`src/rtl/hamming_serial_tx_if.sv`:
```
// Handshake and serial-output bundle for the Hamming(7,4) serial transmitter.
interface hamming_serial_tx_if #(
   parameter int unsigned WIDTH = 16
);
   localparam int unsigned POS_W = $clog2(7 * (WIDTH / 4));

   logic             in_valid;
   logic             in_ready;
   logic [WIDTH-1:0] in_data;
   logic             inj_en;
   logic [POS_W-1:0] inj_pos;
   logic             tx_bit;
   logic             tx_valid;
   logic             tx_start;
   logic             tx_last;
   logic             busy;

   modport master (
      output in_valid, in_data, inj_en, inj_pos,
      input  in_ready, tx_bit, tx_valid, tx_start, tx_last, busy
   );

   modport slave (
      input  in_valid, in_data, inj_en, inj_pos,
      output in_ready, tx_bit, tx_valid, tx_start, tx_last, busy
   );
endinterface

```
`src/rtl/hamming_serial_tx.sv`:
```
// Hamming(7,4) frame encoder and serialiser with optional single-bit error injection.
// Nibble 0 is sent first, each codeword LSB first: d0,d1,d2,d3,p1,p2,p3.
module hamming_serial_tx #(
   parameter int unsigned WIDTH        = 16,
   parameter int unsigned CLKS_PER_BIT = 1
) (
   input  logic                clk,
   input  logic                rst,
   hamming_serial_tx_if.slave  bus
);
   localparam int unsigned BLOCKS     = WIDTH / 4;
   localparam int unsigned FRAME_BITS = 7 * BLOCKS;
   localparam int unsigned POS_W      = $clog2(FRAME_BITS);
   localparam int unsigned DIV_W      = $clog2(CLKS_PER_BIT + 1);

   typedef enum logic {S_IDLE, S_SEND} state_t;

   state_t                r_state;
   logic [FRAME_BITS-1:0] r_sr;
   logic [POS_W-1:0]      r_bit_cnt;
   logic [DIV_W-1:0]      r_div_cnt;
   logic                  r_tx_bit;
   logic                  r_tx_valid;
   logic                  r_tx_start;
   logic                  r_tx_last;

   state_t                w_state_nxt;
   logic [FRAME_BITS-1:0] w_sr_nxt;
   logic [POS_W-1:0]      w_bit_nxt;
   logic [DIV_W-1:0]      w_div_nxt;
   logic [FRAME_BITS-1:0] w_frame;
   logic [FRAME_BITS-1:0] w_mask;
   logic [3:0]            w_nib;
   logic                  w_send_nxt;

   // Encoded frame and one-hot injection mask; out-of-range positions match no bit
   always_comb begin
      w_frame = '0;
      w_mask  = '0;
      w_nib   = '0;
      for (int i = 0; i < int'(BLOCKS); i++) begin
         w_nib = bus.in_data[4*i +: 4];
         w_frame[7*i +: 7] = {w_nib[0] ^ w_nib[1] ^ w_nib[2],
                              w_nib[0] ^ w_nib[1] ^ w_nib[3],
                              w_nib[0] ^ w_nib[2] ^ w_nib[3],
                              w_nib};
      end
      for (int k = 0; k < int'(FRAME_BITS); k++) begin
         w_mask[k] = bus.inj_en && (bus.inj_pos == POS_W'(k));
      end
   end

   // Next-state logic; outputs are precomputed from next values so they register in step
   always_comb begin
      w_state_nxt = r_state;
      w_sr_nxt    = r_sr;
      w_bit_nxt   = r_bit_cnt;
      w_div_nxt   = r_div_cnt;
      case (r_state)
         S_IDLE: begin
            if (bus.in_valid) begin
               w_sr_nxt    = w_frame ^ w_mask;
               w_bit_nxt   = '0;
               w_div_nxt   = '0;
               w_state_nxt = S_SEND;
            end
         end
         S_SEND: begin
            if (r_div_cnt == DIV_W'(CLKS_PER_BIT - 1)) begin
               w_div_nxt = '0;
               w_sr_nxt  = r_sr >> 1;
               if (r_bit_cnt == POS_W'(FRAME_BITS - 1)) begin
                  w_bit_nxt   = '0;
                  w_state_nxt = S_IDLE;
               end else begin
                  w_bit_nxt = r_bit_cnt + POS_W'(1);
               end
            end else begin
               w_div_nxt = r_div_cnt + DIV_W'(1);
            end
         end
         default: w_state_nxt = S_IDLE;
      endcase
      w_send_nxt = (w_state_nxt == S_SEND);
   end

   always_ff @(posedge clk or negedge rst) begin
      if (!rst) begin
         r_state    <= S_IDLE;
         r_sr       <= '0;
         r_bit_cnt  <= '0;
         r_div_cnt  <= '0;
         r_tx_bit   <= 1'b0;
         r_tx_valid <= 1'b0;
         r_tx_start <= 1'b0;
         r_tx_last  <= 1'b0;
      end else begin
         r_state    <= w_state_nxt;
         r_sr       <= w_sr_nxt;
         r_bit_cnt  <= w_bit_nxt;
         r_div_cnt  <= w_div_nxt;
         r_tx_bit   <= w_send_nxt & w_sr_nxt[0];
         r_tx_valid <= w_send_nxt;
         r_tx_start <= w_send_nxt && (w_bit_nxt == '0);
         r_tx_last  <= w_send_nxt && (w_bit_nxt == POS_W'(FRAME_BITS - 1));
      end
   end

   assign bus.in_ready = (r_state == S_IDLE);
   assign bus.tx_bit   = r_tx_bit;
   assign bus.tx_valid = r_tx_valid;
   assign bus.tx_start = r_tx_start;
   assign bus.tx_last  = r_tx_last;
   assign bus.busy     = r_tx_valid;
endmodule

```
`src/flat_wrapper.sv`:
```
// flat-port wrapper written by rule: the top's interface ports become plain ports
module hamming_serial_tx_flat 
#(
   parameter int unsigned WIDTH        = 16,
   parameter int unsigned CLKS_PER_BIT = 1
)
  (clk, rst, bus_in_valid, bus_in_data, bus_inj_en, bus_inj_pos, bus_in_ready, bus_tx_bit, bus_tx_valid, bus_tx_start, bus_tx_last, bus_busy);
  hamming_serial_tx_if #(.WIDTH(WIDTH)) bus_i ();
  input  logic clk;
  input  logic rst;
  input wire logic [$bits(bus_i.in_valid)-1:0] bus_in_valid;
  input wire logic [$bits(bus_i.in_data)-1:0] bus_in_data;
  input wire logic [$bits(bus_i.inj_en)-1:0] bus_inj_en;
  input wire logic [$bits(bus_i.inj_pos)-1:0] bus_inj_pos;
  output wire logic [$bits(bus_i.in_ready)-1:0] bus_in_ready;
  output wire logic [$bits(bus_i.tx_bit)-1:0] bus_tx_bit;
  output wire logic [$bits(bus_i.tx_valid)-1:0] bus_tx_valid;
  output wire logic [$bits(bus_i.tx_start)-1:0] bus_tx_start;
  output wire logic [$bits(bus_i.tx_last)-1:0] bus_tx_last;
  output wire logic [$bits(bus_i.busy)-1:0] bus_busy;
  assign bus_i.in_valid = bus_in_valid;
  assign bus_i.in_data = bus_in_data;
  assign bus_i.inj_en = bus_inj_en;
  assign bus_i.inj_pos = bus_inj_pos;
  assign bus_in_ready = bus_i.in_ready;
  assign bus_tx_bit = bus_i.tx_bit;
  assign bus_tx_valid = bus_i.tx_valid;
  assign bus_tx_start = bus_i.tx_start;
  assign bus_tx_last = bus_i.tx_last;
  assign bus_busy = bus_i.busy;
  hamming_serial_tx #(.WIDTH(WIDTH), .CLKS_PER_BIT(CLKS_PER_BIT)) u_core (.clk(clk), .rst(rst), .bus(bus_i));
endmodule
```
`config.mk`:
```
export PLATFORM = ihp-sg13g2
export DESIGN_NAME = hamming_serial_tx_flat
export DESIGN_NICKNAME = d
export VERILOG_FILES = /design/src/rtl/hamming_serial_tx_if.sv /design/src/rtl/hamming_serial_tx.sv /design/src/flat_wrapper.sv
export SDC_FILE = /design/constraint.sdc
export NUM_CORES = 1
export LEC_CHECK = 0
export BUFFER_PORTS_ARGS = -buffer_cell sg13g2_buf_2
export CAP_MARGIN = 20
export CORE_AREA = 24 24 106 109
export DETAILED_ROUTE_END_ITERATION = 12
export DIE_AREA = 0 0 130 133
export GPL_TIMING_DRIVEN = 1
export PLACE_DENSITY = 0.89
export SETUP_SLACK_MARGIN = 0.1
export SLEW_MARGIN = 10
export SYNTH_ARGS = -nofsm -noshare
export SYNTH_HDL_FRONTEND = slang
export SYNTH_SLANG_ARGS = --single-unit
```
`constraint.sdc`:
```
create_clock -name clk -period 2.5 [get_ports clk]
set_input_delay 0.5 -clock clk [delete_from_list [all_inputs] [get_ports clk]]
set_output_delay 0.5 -clock clk [all_outputs]
set_load 0.01 [all_outputs]
```
# Word level (Yosys, flattened, before mapping)
# Index checks and enable logic that the tools add are counted.
[totals] ff_bits=38 latchBits=0 ram_bits=0 mem_bits_ro=0 input_bits=25 memories=0
[classes] n_addsub=2 n_mul=0 n_div=0 n_lt_le_gt_ge=0 n_eq_ne=31 shifts=0 muxes=14 bitwise=23 n_reduce_logical=33
[ops] cell="$eq 5x5->1 const B" n=14
[ops] cell="$mux 28" n=2
[ops] cell="$pmux 28 s2" n=1
[ops] cell="$eq 5x4->1 const B" n=8
[ops] cell="$logic_and 1x1->1" n=30
[ops] cell="$xor 28x28->28" n=1
[ops] cell="$eq 5x3->1 const B" n=4
[ops] cell="$xor 1x1->1" n=20
[ops] cell="$mux 5" n=3
[ops] cell="$eq 5x2->1 const B" n=2
[ops] cell="$logic_not 5->1" n=2
[ops] cell="$pmux 5 s2" n=1
[ops] cell="$add 5x1->5 const B" n=1
[ops] cell="$eq 5x1->1 const B" n=1
[ops] cell="$mux 1" n=5
[ops] cell="$ne 2x2->1 const B" n=2
[ops] cell="$pmux 1 s2" n=2
[ops] cell="$reduce_and 2->1" n=1
[ops] cell="$add 1x1->1 const B" n=1
[ops] cell="$and 1x1->1" n=1
[ops] cell="$not 1->1" n=1

# Logic depth before layout (Yosys ltp)
# Gate-level depths: netlist of run 1.
[logic_depth] word_depth=6 ltp_mapped=6 ltp_nobuf=4

# Least setup slack after synthesis of run 1
# Ideal clock, no wire load.
[synth_path] kind="input -> register" startpoint="in bus_inj_pos[3]" endpoint="reg u_core.r_tx_bit (netlist: u_core.bus.tx_bit)" setup_ps=138 arrival_time_ps=1019 slack_ps=1343 cell_stages=5 path_cell_list="or2_1 buf_4 nor4_2 xnor2_1 a221oi_1"
[synth_between] elab_chain_len=6
[synth_rtl] item="start, declared" line="flat_wrapper.sv:14" source="input wire logic [$bits(bus_i.inj_pos)-1:0] bus_inj_pos;"
[synth_rtl] item="$logic_not 5->1" line="hamming_serial_tx.sv:49" source="w_mask[k] = bus.inj_en && (bus.inj_pos == POS_W'(k));"
[synth_rtl] item="$logic_and 1x1->1" line="hamming_serial_tx.sv:49"
[synth_rtl] item="$xor 28x28->28" line="hamming_serial_tx.sv:62" source="w_sr_nxt = w_frame ^ w_mask;"
[synth_rtl] item="$mux 28" line="hamming_serial_tx.sv:61" source="if (bus.in_valid) begin"
[synth_rtl] item="$pmux 28 s2" line="hamming_serial_tx.sv:59" source="case (r_state)"
[synth_rtl] item="$and 1x1->1" line="hamming_serial_tx.sv:102" source="r_tx_bit <= w_send_nxt & w_sr_nxt[0];"
[synth_rtl] item="end signal, assigned" line="hamming_serial_tx.sv:102"
[synth_rtl] item="end, declared" line="hamming_serial_tx.sv:22" source="logic r_tx_bit;"
# Every way passes these cells. The select of a mux whose other input is x is not followed.
# A chain may end at the register's enable or synchronous reset.

# Worst setup path after layout of run 1
[layout_path] startpoint="in bus_inj_pos[4]" endpoint="reg u_core.r_tx_bit (netlist: u_core.bus.tx_bit)"
# Same word-level chain as after synthesis.

==> results by group, run 1 <==
Synth
  – Mean Syn Cell Area: 17.6 µm²
  – Largest family of logic cells by synthesized area: XOR/XNOR gates
  – Mapped cell area: 0.00404 mm²
  – Xor/xnor cell area share of the yosys netlist: 17.2%
  – Compound-Gate Fraction of Synth Area: 17.1%
  – Share of synthesized area spent on multiplexers: 0%
  – Synth Instances: 230
  – Yosys warns: 1
  – Synth cell types: 28
  – Register area share after synthesis: 44.8%
  – Yosys reg bits: 37
  – Syn Nets: 255
  – Top_reg_cell synth: dfrbpq_1
  – Post-synthesis simple-gate area fraction: 14.8%

Floorplanning
  – Initial core utilization: 62.4%
  – Core box area: 0.00648 mm²
  – Tapcells: 0
  – Die Y-Extent: 133 µm
  – I/O pins: 31
  – Die area: 0.0173 mm²
  – Rows: 21
  – Die W: 130 µm

Worst hold path
  – Worst hold path type: flop to flop
  – Worst Min Path Start: u_core.r_bit_cnt[1]
  – Hold Crit Endpoint: u_core.r_bit_cnt[1]
  – Cell depth of the worst hold path: 2

GRT
  – Vias in the first global route: 1850
  – Pin count of the biggest net entering global routing: 9
  – First-pass GRT wire length: 11300 µm
  – Initial antenna violation count: 0
  – Total GRT Usage: 5.69%
  – Total grt overflow: 0

Cells and area
  – Design area: 0.00443 mm²
  – Final nets: 304
  – Antenna diode count: 0
  – Synth-to-layout area growth: 9.60%
  – Most common cell after layout, fill and taps aside: xnor2_1
  – Most frequent cells in the layout: 48 x xnor2_1, 37 x dfrbpq_1, 36 x o21ai_1
  – Share of cells above drive strength 1: 21.1%

Setup path
  – Most Frequent Cell on Critical Path: buf_1
  – Reg2Reg Setup Slack: 1.26 ns
  – CP max-delay cell: buf_1
  – Setup Crit Path Kind: primary input to flop
  – Reg-to-reg endpoint: u_core.r_sr[26]
  – Beginning of the worst register-to-register path: u_core.r_state
  – Crit Path Max Fanout: 8
  – Worst Path Arrival: 1.47 ns
  – Worst EP required: 2.58 ns
  – Worst setup SP type: primary input
  – Crit path cell chain: buf_2 -> nand2b_2 -> buf_1 -> buf_1 -> nor4_2 -> xnor2_1 -> a221oi_1
  – Worst path max stage delay: 0.18 ns
  – Worst Reg-to-Reg Cells: 6
  – Kind of end point of the critical path: flop

Timing
  – Fin crit share: 55.4%
  – Rel. slew slack: 91.0%
  – Fmax: 722 MHz
  – Final setup viols: 0
  – Final Hold Viols: 0
  – Max-slew violations: 0
  – Final TNS setup: 0 ns
  – RSZ-0062 raised after global routing: false
  – Layout Skew: 0.00565 ns
  – Max-fanout violation count: 0
  – Min Clock Period, post-route: 1.39 ns
  – Slew @ Worst Pin: 0.226 ns

Placed design
  – Gpl congestion: 0.506
  – Port Buffer Count: 30
  – DP HPWL: 5690 µm
  – Placed instance area: 0.00429 mm²

Routing
  – Routed Antenna Nets: 0
  – Drt wl/cell: 25.4 µm
  – Drt first pass iters: 4
  – Routed vias/inst: 6.60
  – DRC viols: 0
  – Metal2 WL: 3860 µm
  – Metal4 wire length: 202 µm
  – Initial detailed-routing violation count: 115
  – Wire length on Metal3: 3040 µm
  – Vias: 1847
  – Top Metal Used: Metal4
  – Routed wire length: 7100 µm

Clocking
  – Clock tree sinks: 37
  – Post-CTS Resized: 0
  – Clock transition at path regs: 0.04 ns
  – Clock tree buffer depth: 2
  – CTS tree: done
  – Root Driver: buf_4
  – H-tree depth: 3
  – Clock Latency Late Sink: 0.22 ns
  – Number of CTS-inserted buffers: 9
  – Post CTS Setup Buffer Count: 0
  – # hold bufs at CTS: 0

Status
  – Outcome: finished clean

Power and ir drop
  – Cell Pwr Density: 389 mW/mm²
  – Pleak: 153 nW
  – Peak supply drop: 3.45 mV

Run
  – Max-cap viol count: 0
-- where the power goes --
part / switching [mW] / internal [mW] / total, mW
clock network: 0.127 / 0.135 / 0.262
logic: 0.187 / 0.145 / 0.332
registers: 0.0720 / 1.06 / 1.13
total: 0.386 / 1.34 / 1.72
-- per-layer routing --
metal | GRT usage, % | vias up
Metal5 | 0 | -
Metal4 | 0.0532 | 0
Metal3 | 8.43 | 53
Metal2 | 15.1 | 848
Metal1 | - | 946
-- state kept, by name, summed over array words and instances (netlist names) --
name,count
u_core.bus.tx_bit,1
u_core.bus.tx_last,1
u_core.bus.tx_start,1
u_core.r_bit_cnt,5
u_core.r_sr,28
u_core.r_state,1
-- final cells by class --
class,instances,area [µm²]
clock buffer,9,131
multi-input combinational,170,1990
timing repair buffer,54,446
sequential,37,1810
clock inverter,3,16.3
inverter,7,39.9
fill,303,2040
-- cells by family (layout without fill, tap and decap cells) --
logic type,Yosys count,count (layout)
and+or+nand+nor,52,52
AOI/OAI and AO/OA,70,70
xor gates and xnor gates,48,48
DFF,37,37
buffers and inverters,23,73
-- synthesized netlist by cell type (all sizes together) (2+ instances only) --
library cell   n  area, µm²
nand2          5       39.9
o21ai         36        327
nor4           7       98.0
a22oi         27        293
dfrbpq        37       1810
buf           16        205
xnor2         48        697
or2            2       18.1
a21oi          5       45.4
nor2           7       54.4
nand2b         6       81.6
inv            7       39.9
nand3          2       18.1
nor3          20        254
-- worst max-delay path, delay by kind of cell --
family,cells,cell delay [ns]
AO/OA/AOI/OAI,1,0.14
XOR/XNOR,1,0.13
buffers and inverters,3,0.42
AND/OR/NAND/NOR,2,0.26
-- through the flow --
| step | setup slack [ns] | power [mW] | utilization, % | hold WS, ns | instances |
|---|---|---|---|---|---|
| 2_1_floorplan | 1.34 | 1.36 | - | 0.271 | 230 |
| 3_3_place_gp | 0.948 | 1.44 | 66.2 | 0.292 | 268 |
| 3_5_place_dp | 0.876 | 1.46 | 66.2 | 0.298 | 268 |
| 4_1_cts | 1.11 | 1.72 | 68.4 | 0.309 | 280 |
| 5_1_grt | 1.05 | 1.80 | 68.4 | 0.326 | 280 |
| 6_report | 1.11 | 1.72 | 68.4 | 0.314 | 280 |
-- worst max path at each step --
stage,slack (ns),cells past startpoint,endpoint,from
detailed placement,0.88,7,u_core.bus.tx_bit,bus_inj_pos[4]
floorplan,1.34,5,u_core.bus.tx_bit,bus_inj_pos[3]
CTS,1.11,7,u_core.bus.tx_bit,bus_inj_pos[4]
global route,1.05,7,u_core.bus.tx_bit,bus_inj_pos[4]
global placement,0.95,7,u_core.bus.tx_bit,bus_inj_pos[4]
finish,1.11,7,u_core.bus.tx_bit,bus_inj_pos[4]
(Power assumes the default switching activity.)
==> run 2, diff against run 1 <==
Settings changed: ABC_AREA set to 1, CORE_AREA 24 24 106 109 to 24 24 115 118, DIE_AREA 0 0 130 133 to 0 0 139 142, PLACE_DENSITY 0.89 to 0.81.
Clock period 2.5 ns to 1.25 ns, I/O delays scaled along.
==> run 2 against run 1 <==
- final cell count rose by 29%
- synthesized cell count up 35%
- wire length rose by 13%
- hold slack lost 0.057 ns
- global-route usage increased by 0.14 points
- die area is 14% higher
- combinational power grew to 3.0 times the previous value
- clock skew up 0.0012 ns
- sequential power up 110%
==> results by group, run 2 <==
Setup path
  – Worst Reg-to-Reg Cells: 5
  – CP max-delay cell: dfrbpq_1
  – Family with the most delay on the worst path: buffers and inverters
  – Bufs and invs on worst path: 3
  – Worst path max stage delay: 0.25 ns
  – Worst EP required: 1.35 ns
  – Kind of end point of the critical path: flop
  – Worst setup SP type: flop
  – Beginning of the worst register-to-register path: u_core.r_state
  – Crit path cell chain: buf_1 -> buf_1 -> buf_2 -> a22oi_1 -> o21ai_1
  – Setup Crit Path Kind: flop to flop
  – Crit Path Max Fanout: 8
  – Worst Path Arrival: 1.15 ns
  – Reg2Reg Setup Slack: 0.20 ns
  – Reg-to-reg endpoint: u_core.r_sr[13]
  – Most Frequent Cell on Critical Path: buf_1

Synth
  – Synth top area cells: dfrbpq_1 42%, nand2_1 12%, xnor2_1 7.8%
  – Yosys reg bits: 37
  – Register area share after synthesis: 42.3%
  – Synth area leader: dfrbpq_1
  – Post-synth top cells: 70 x nand2_1, 37 x dfrbpq_1, 34 x nand3_1
  – Most frequent cell after synthesis: nand2_1
  – Syn Nets: 335
  – Top_reg_cell synth: dfrbpq_1
  – Synth Instances: 310
  – Synth cell types: 23
  – Mapped cell area: 0.00429 mm²
  – Yosys warns: 1
  – Yosys top cell area share: 42.3%
  – Mean Syn Cell Area: 13.8 µm²

Placed design
  – Gpl congestion: 0.504
  – Placed Cells: 350
  – Port Buffer Count: 30
  – DP HPWL: 6470 µm

Power and ir drop
  – Peak supply drop: 5.59 mV
  – Pleak: 233 nW
  – Cell Pwr Density: 818 mW/mm²

Routing
  – Routed Antenna Nets: 0
  – Routed wire length: 8000 µm
  – Initial detailed-routing violation count: 109
  – Drt wl/cell: 22.1 µm
  – DRC viols: 0
  – Routed vias/inst: 5.90
  – Drt first pass iters: 4
  – Vias: 2135

Cells and area
  – Most frequent cells in the layout: 70 x nand2_1, 37 x dfrbpq_1, 36 x buf_2
  – Final Non-Filler Cells: 362
  – Top reg by flops: u_core.r_sr
  – Share of cells above drive strength 1: 18.2%
  – Filler cells: 481
  – Most common cell after layout, fill and taps aside: nand2_1
  – Max reg flops: 28
  – Synth-to-layout area growth: 11.1%
  – Antenna diode count: 0
  – Biggest regs: u_core.r_sr (28), u_core.r_bit_cnt (5)
  – Final nets: 386

GRT
  – Pin count of the biggest net entering global routing: 9
  – Initial antenna violation count: 0
  – Total GRT Usage: 5.83%
  – First-pass GRT wire length: 12800 µm
  – Vias in the first global route: 2155
  – Total grt overflow: 0

Floorplanning
  – Tapcells: 0
  – Die W: 139 µm
  – Core box area: 0.00823 mm²
  – I/O pins: 31
  – Initial core utilization: 52.1%
  – Die Y-Extent: 142 µm
  – Rows: 24
  – Die area: 0.0197 mm²

Timing
  – Max-fanout violation count: 0
  – Slew @ Worst Pin: 0.258 ns
  – RSZ-0062 raised after global routing: false
  – Min Clock Period, post-route: 1.05 ns
  – Layout Skew: 0.00684 ns
  – Fin crit share: 84.1%
  – Fmax: 951 MHz
  – Rel. slew slack: 89.7%
  – Max-slew violations: 0
  – Final TNS setup: 0 ns
  – Final Hold Viols: 0
  – Final setup viols: 0

Clocking
  – Clock tree sinks: 37
  – Clock transition at path regs: 0.04 ns
  – Clock Latency Late Sink: 0.23 ns
  – # hold bufs at CTS: 0
  – Clock tree buffer depth: 2
  – H-tree depth: 3
  – CTS tree: done
  – Number of CTS-inserted buffers: 9
  – Root Driver: buf_4

Worst hold path
  – Worst hold path type: primary input to flop
  – Hold Crit Endpoint: u_core.r_sr[15]
  – Worst Min Path Start: bus_in_data[9]
  – Cell depth of the worst hold path: 3

Status
  – Outcome: finished clean

Run
  – Max-cap viol count: 0
[run 2: changes by cell type after synthesis, moves of 17 or more]
cell     before  now
xnor2_1      48   23
nand2_1       4   70
o21ai_1      36   19
inv_1         6   23
nand3_1       2   34
[run 2: layout make-up]
class	count	area, µm²	area share (%)
inverters	28	165	3.46
flip-flops and latches	37	1810	38.0
repair buffers	50	428	8.98
multi-input cells	235	2210	46.4
clock buffers	9	131	2.74
clock inverters	3	16.3	0.343
[run 2: worst register-to-register path, stage by stage, from the launching register on]
cell and delay (ns):
dfrbpq_1 0.25, buf_1 0.16, buf_1 0.19, buf_2 0.17, a22oi_1 0.10, o21ai_1 0.06
[run 2: power breakdown]
part | switching, mW | total, mW | internal, mW
logic | 0.579 | 0.990 | 0.412
registers | 0.159 | 2.37 | 2.21
clock network | 0.266 | 0.536 | 0.270
total | 1.00 | 3.90 | 2.89
[run 2: cells by family after synthesis]
group	synth area share, %
DFF	42.3
AOI/OAI and AO/OA	11.0
buffers and inverters	6.13
and+or+nand+nor	31.8
xor gates and xnor gates	8.80
[run 2: worst max-delay path by stage]
stage | startpoint | endpoint | slack [ns] | depth (start not counted)
global route | u_core.r_state | u_core.r_sr[13] | 0.11 | 5
detailed placement | bus_inj_en | u_core.bus.tx_bit | 0.15 | 8
finish | u_core.r_state | u_core.r_sr[13] | 0.20 | 5
global placement | bus_inj_en | u_core.bus.tx_bit | 0.16 | 8
floorplan | u_core.r_state | u_core.bus.tx_last | 0.36 | 9
CTS | u_core.r_state | u_core.r_sr[13] | 0.14 | 5
[run 2: what timing repair did]
item / CTS / global route
gates resized for setup: 0 / 1
endpoints found under the hold margin: 0 / 0
setup endpoints to repair: 0 / 5
setup buffers: 0 / 0
[run 2: per-layer routing]
| metal | wire length [µm] | global-route usage, % | vias to the layer above |
|---|---|---|---|
| Metal3 | 3520 | 9.34 | 45 |
| Metal2 | 4260 | 14.6 | 939 |
| Metal1 | - | - | 1151 |
| Metal5 | 0 | 0 | - |
| Metal4 | 231 | 0.0478 | 0 |
[run 2: through the flow]
stage               area (µm²)  util [%]  power (mW)  hold WS [ns]  setup WS [ns]
global placement          4620      56.1        3.33         0.285          0.159
floorplan                 4290         -        3.08         0.272          0.355
detailed placement        4620      56.1        3.38         0.300          0.145
finish                    4770      57.9        3.90         0.256          0.198
CTS                       4760      57.9        3.92         0.240          0.136
global route              4770      57.9        4.13         0.249          0.109
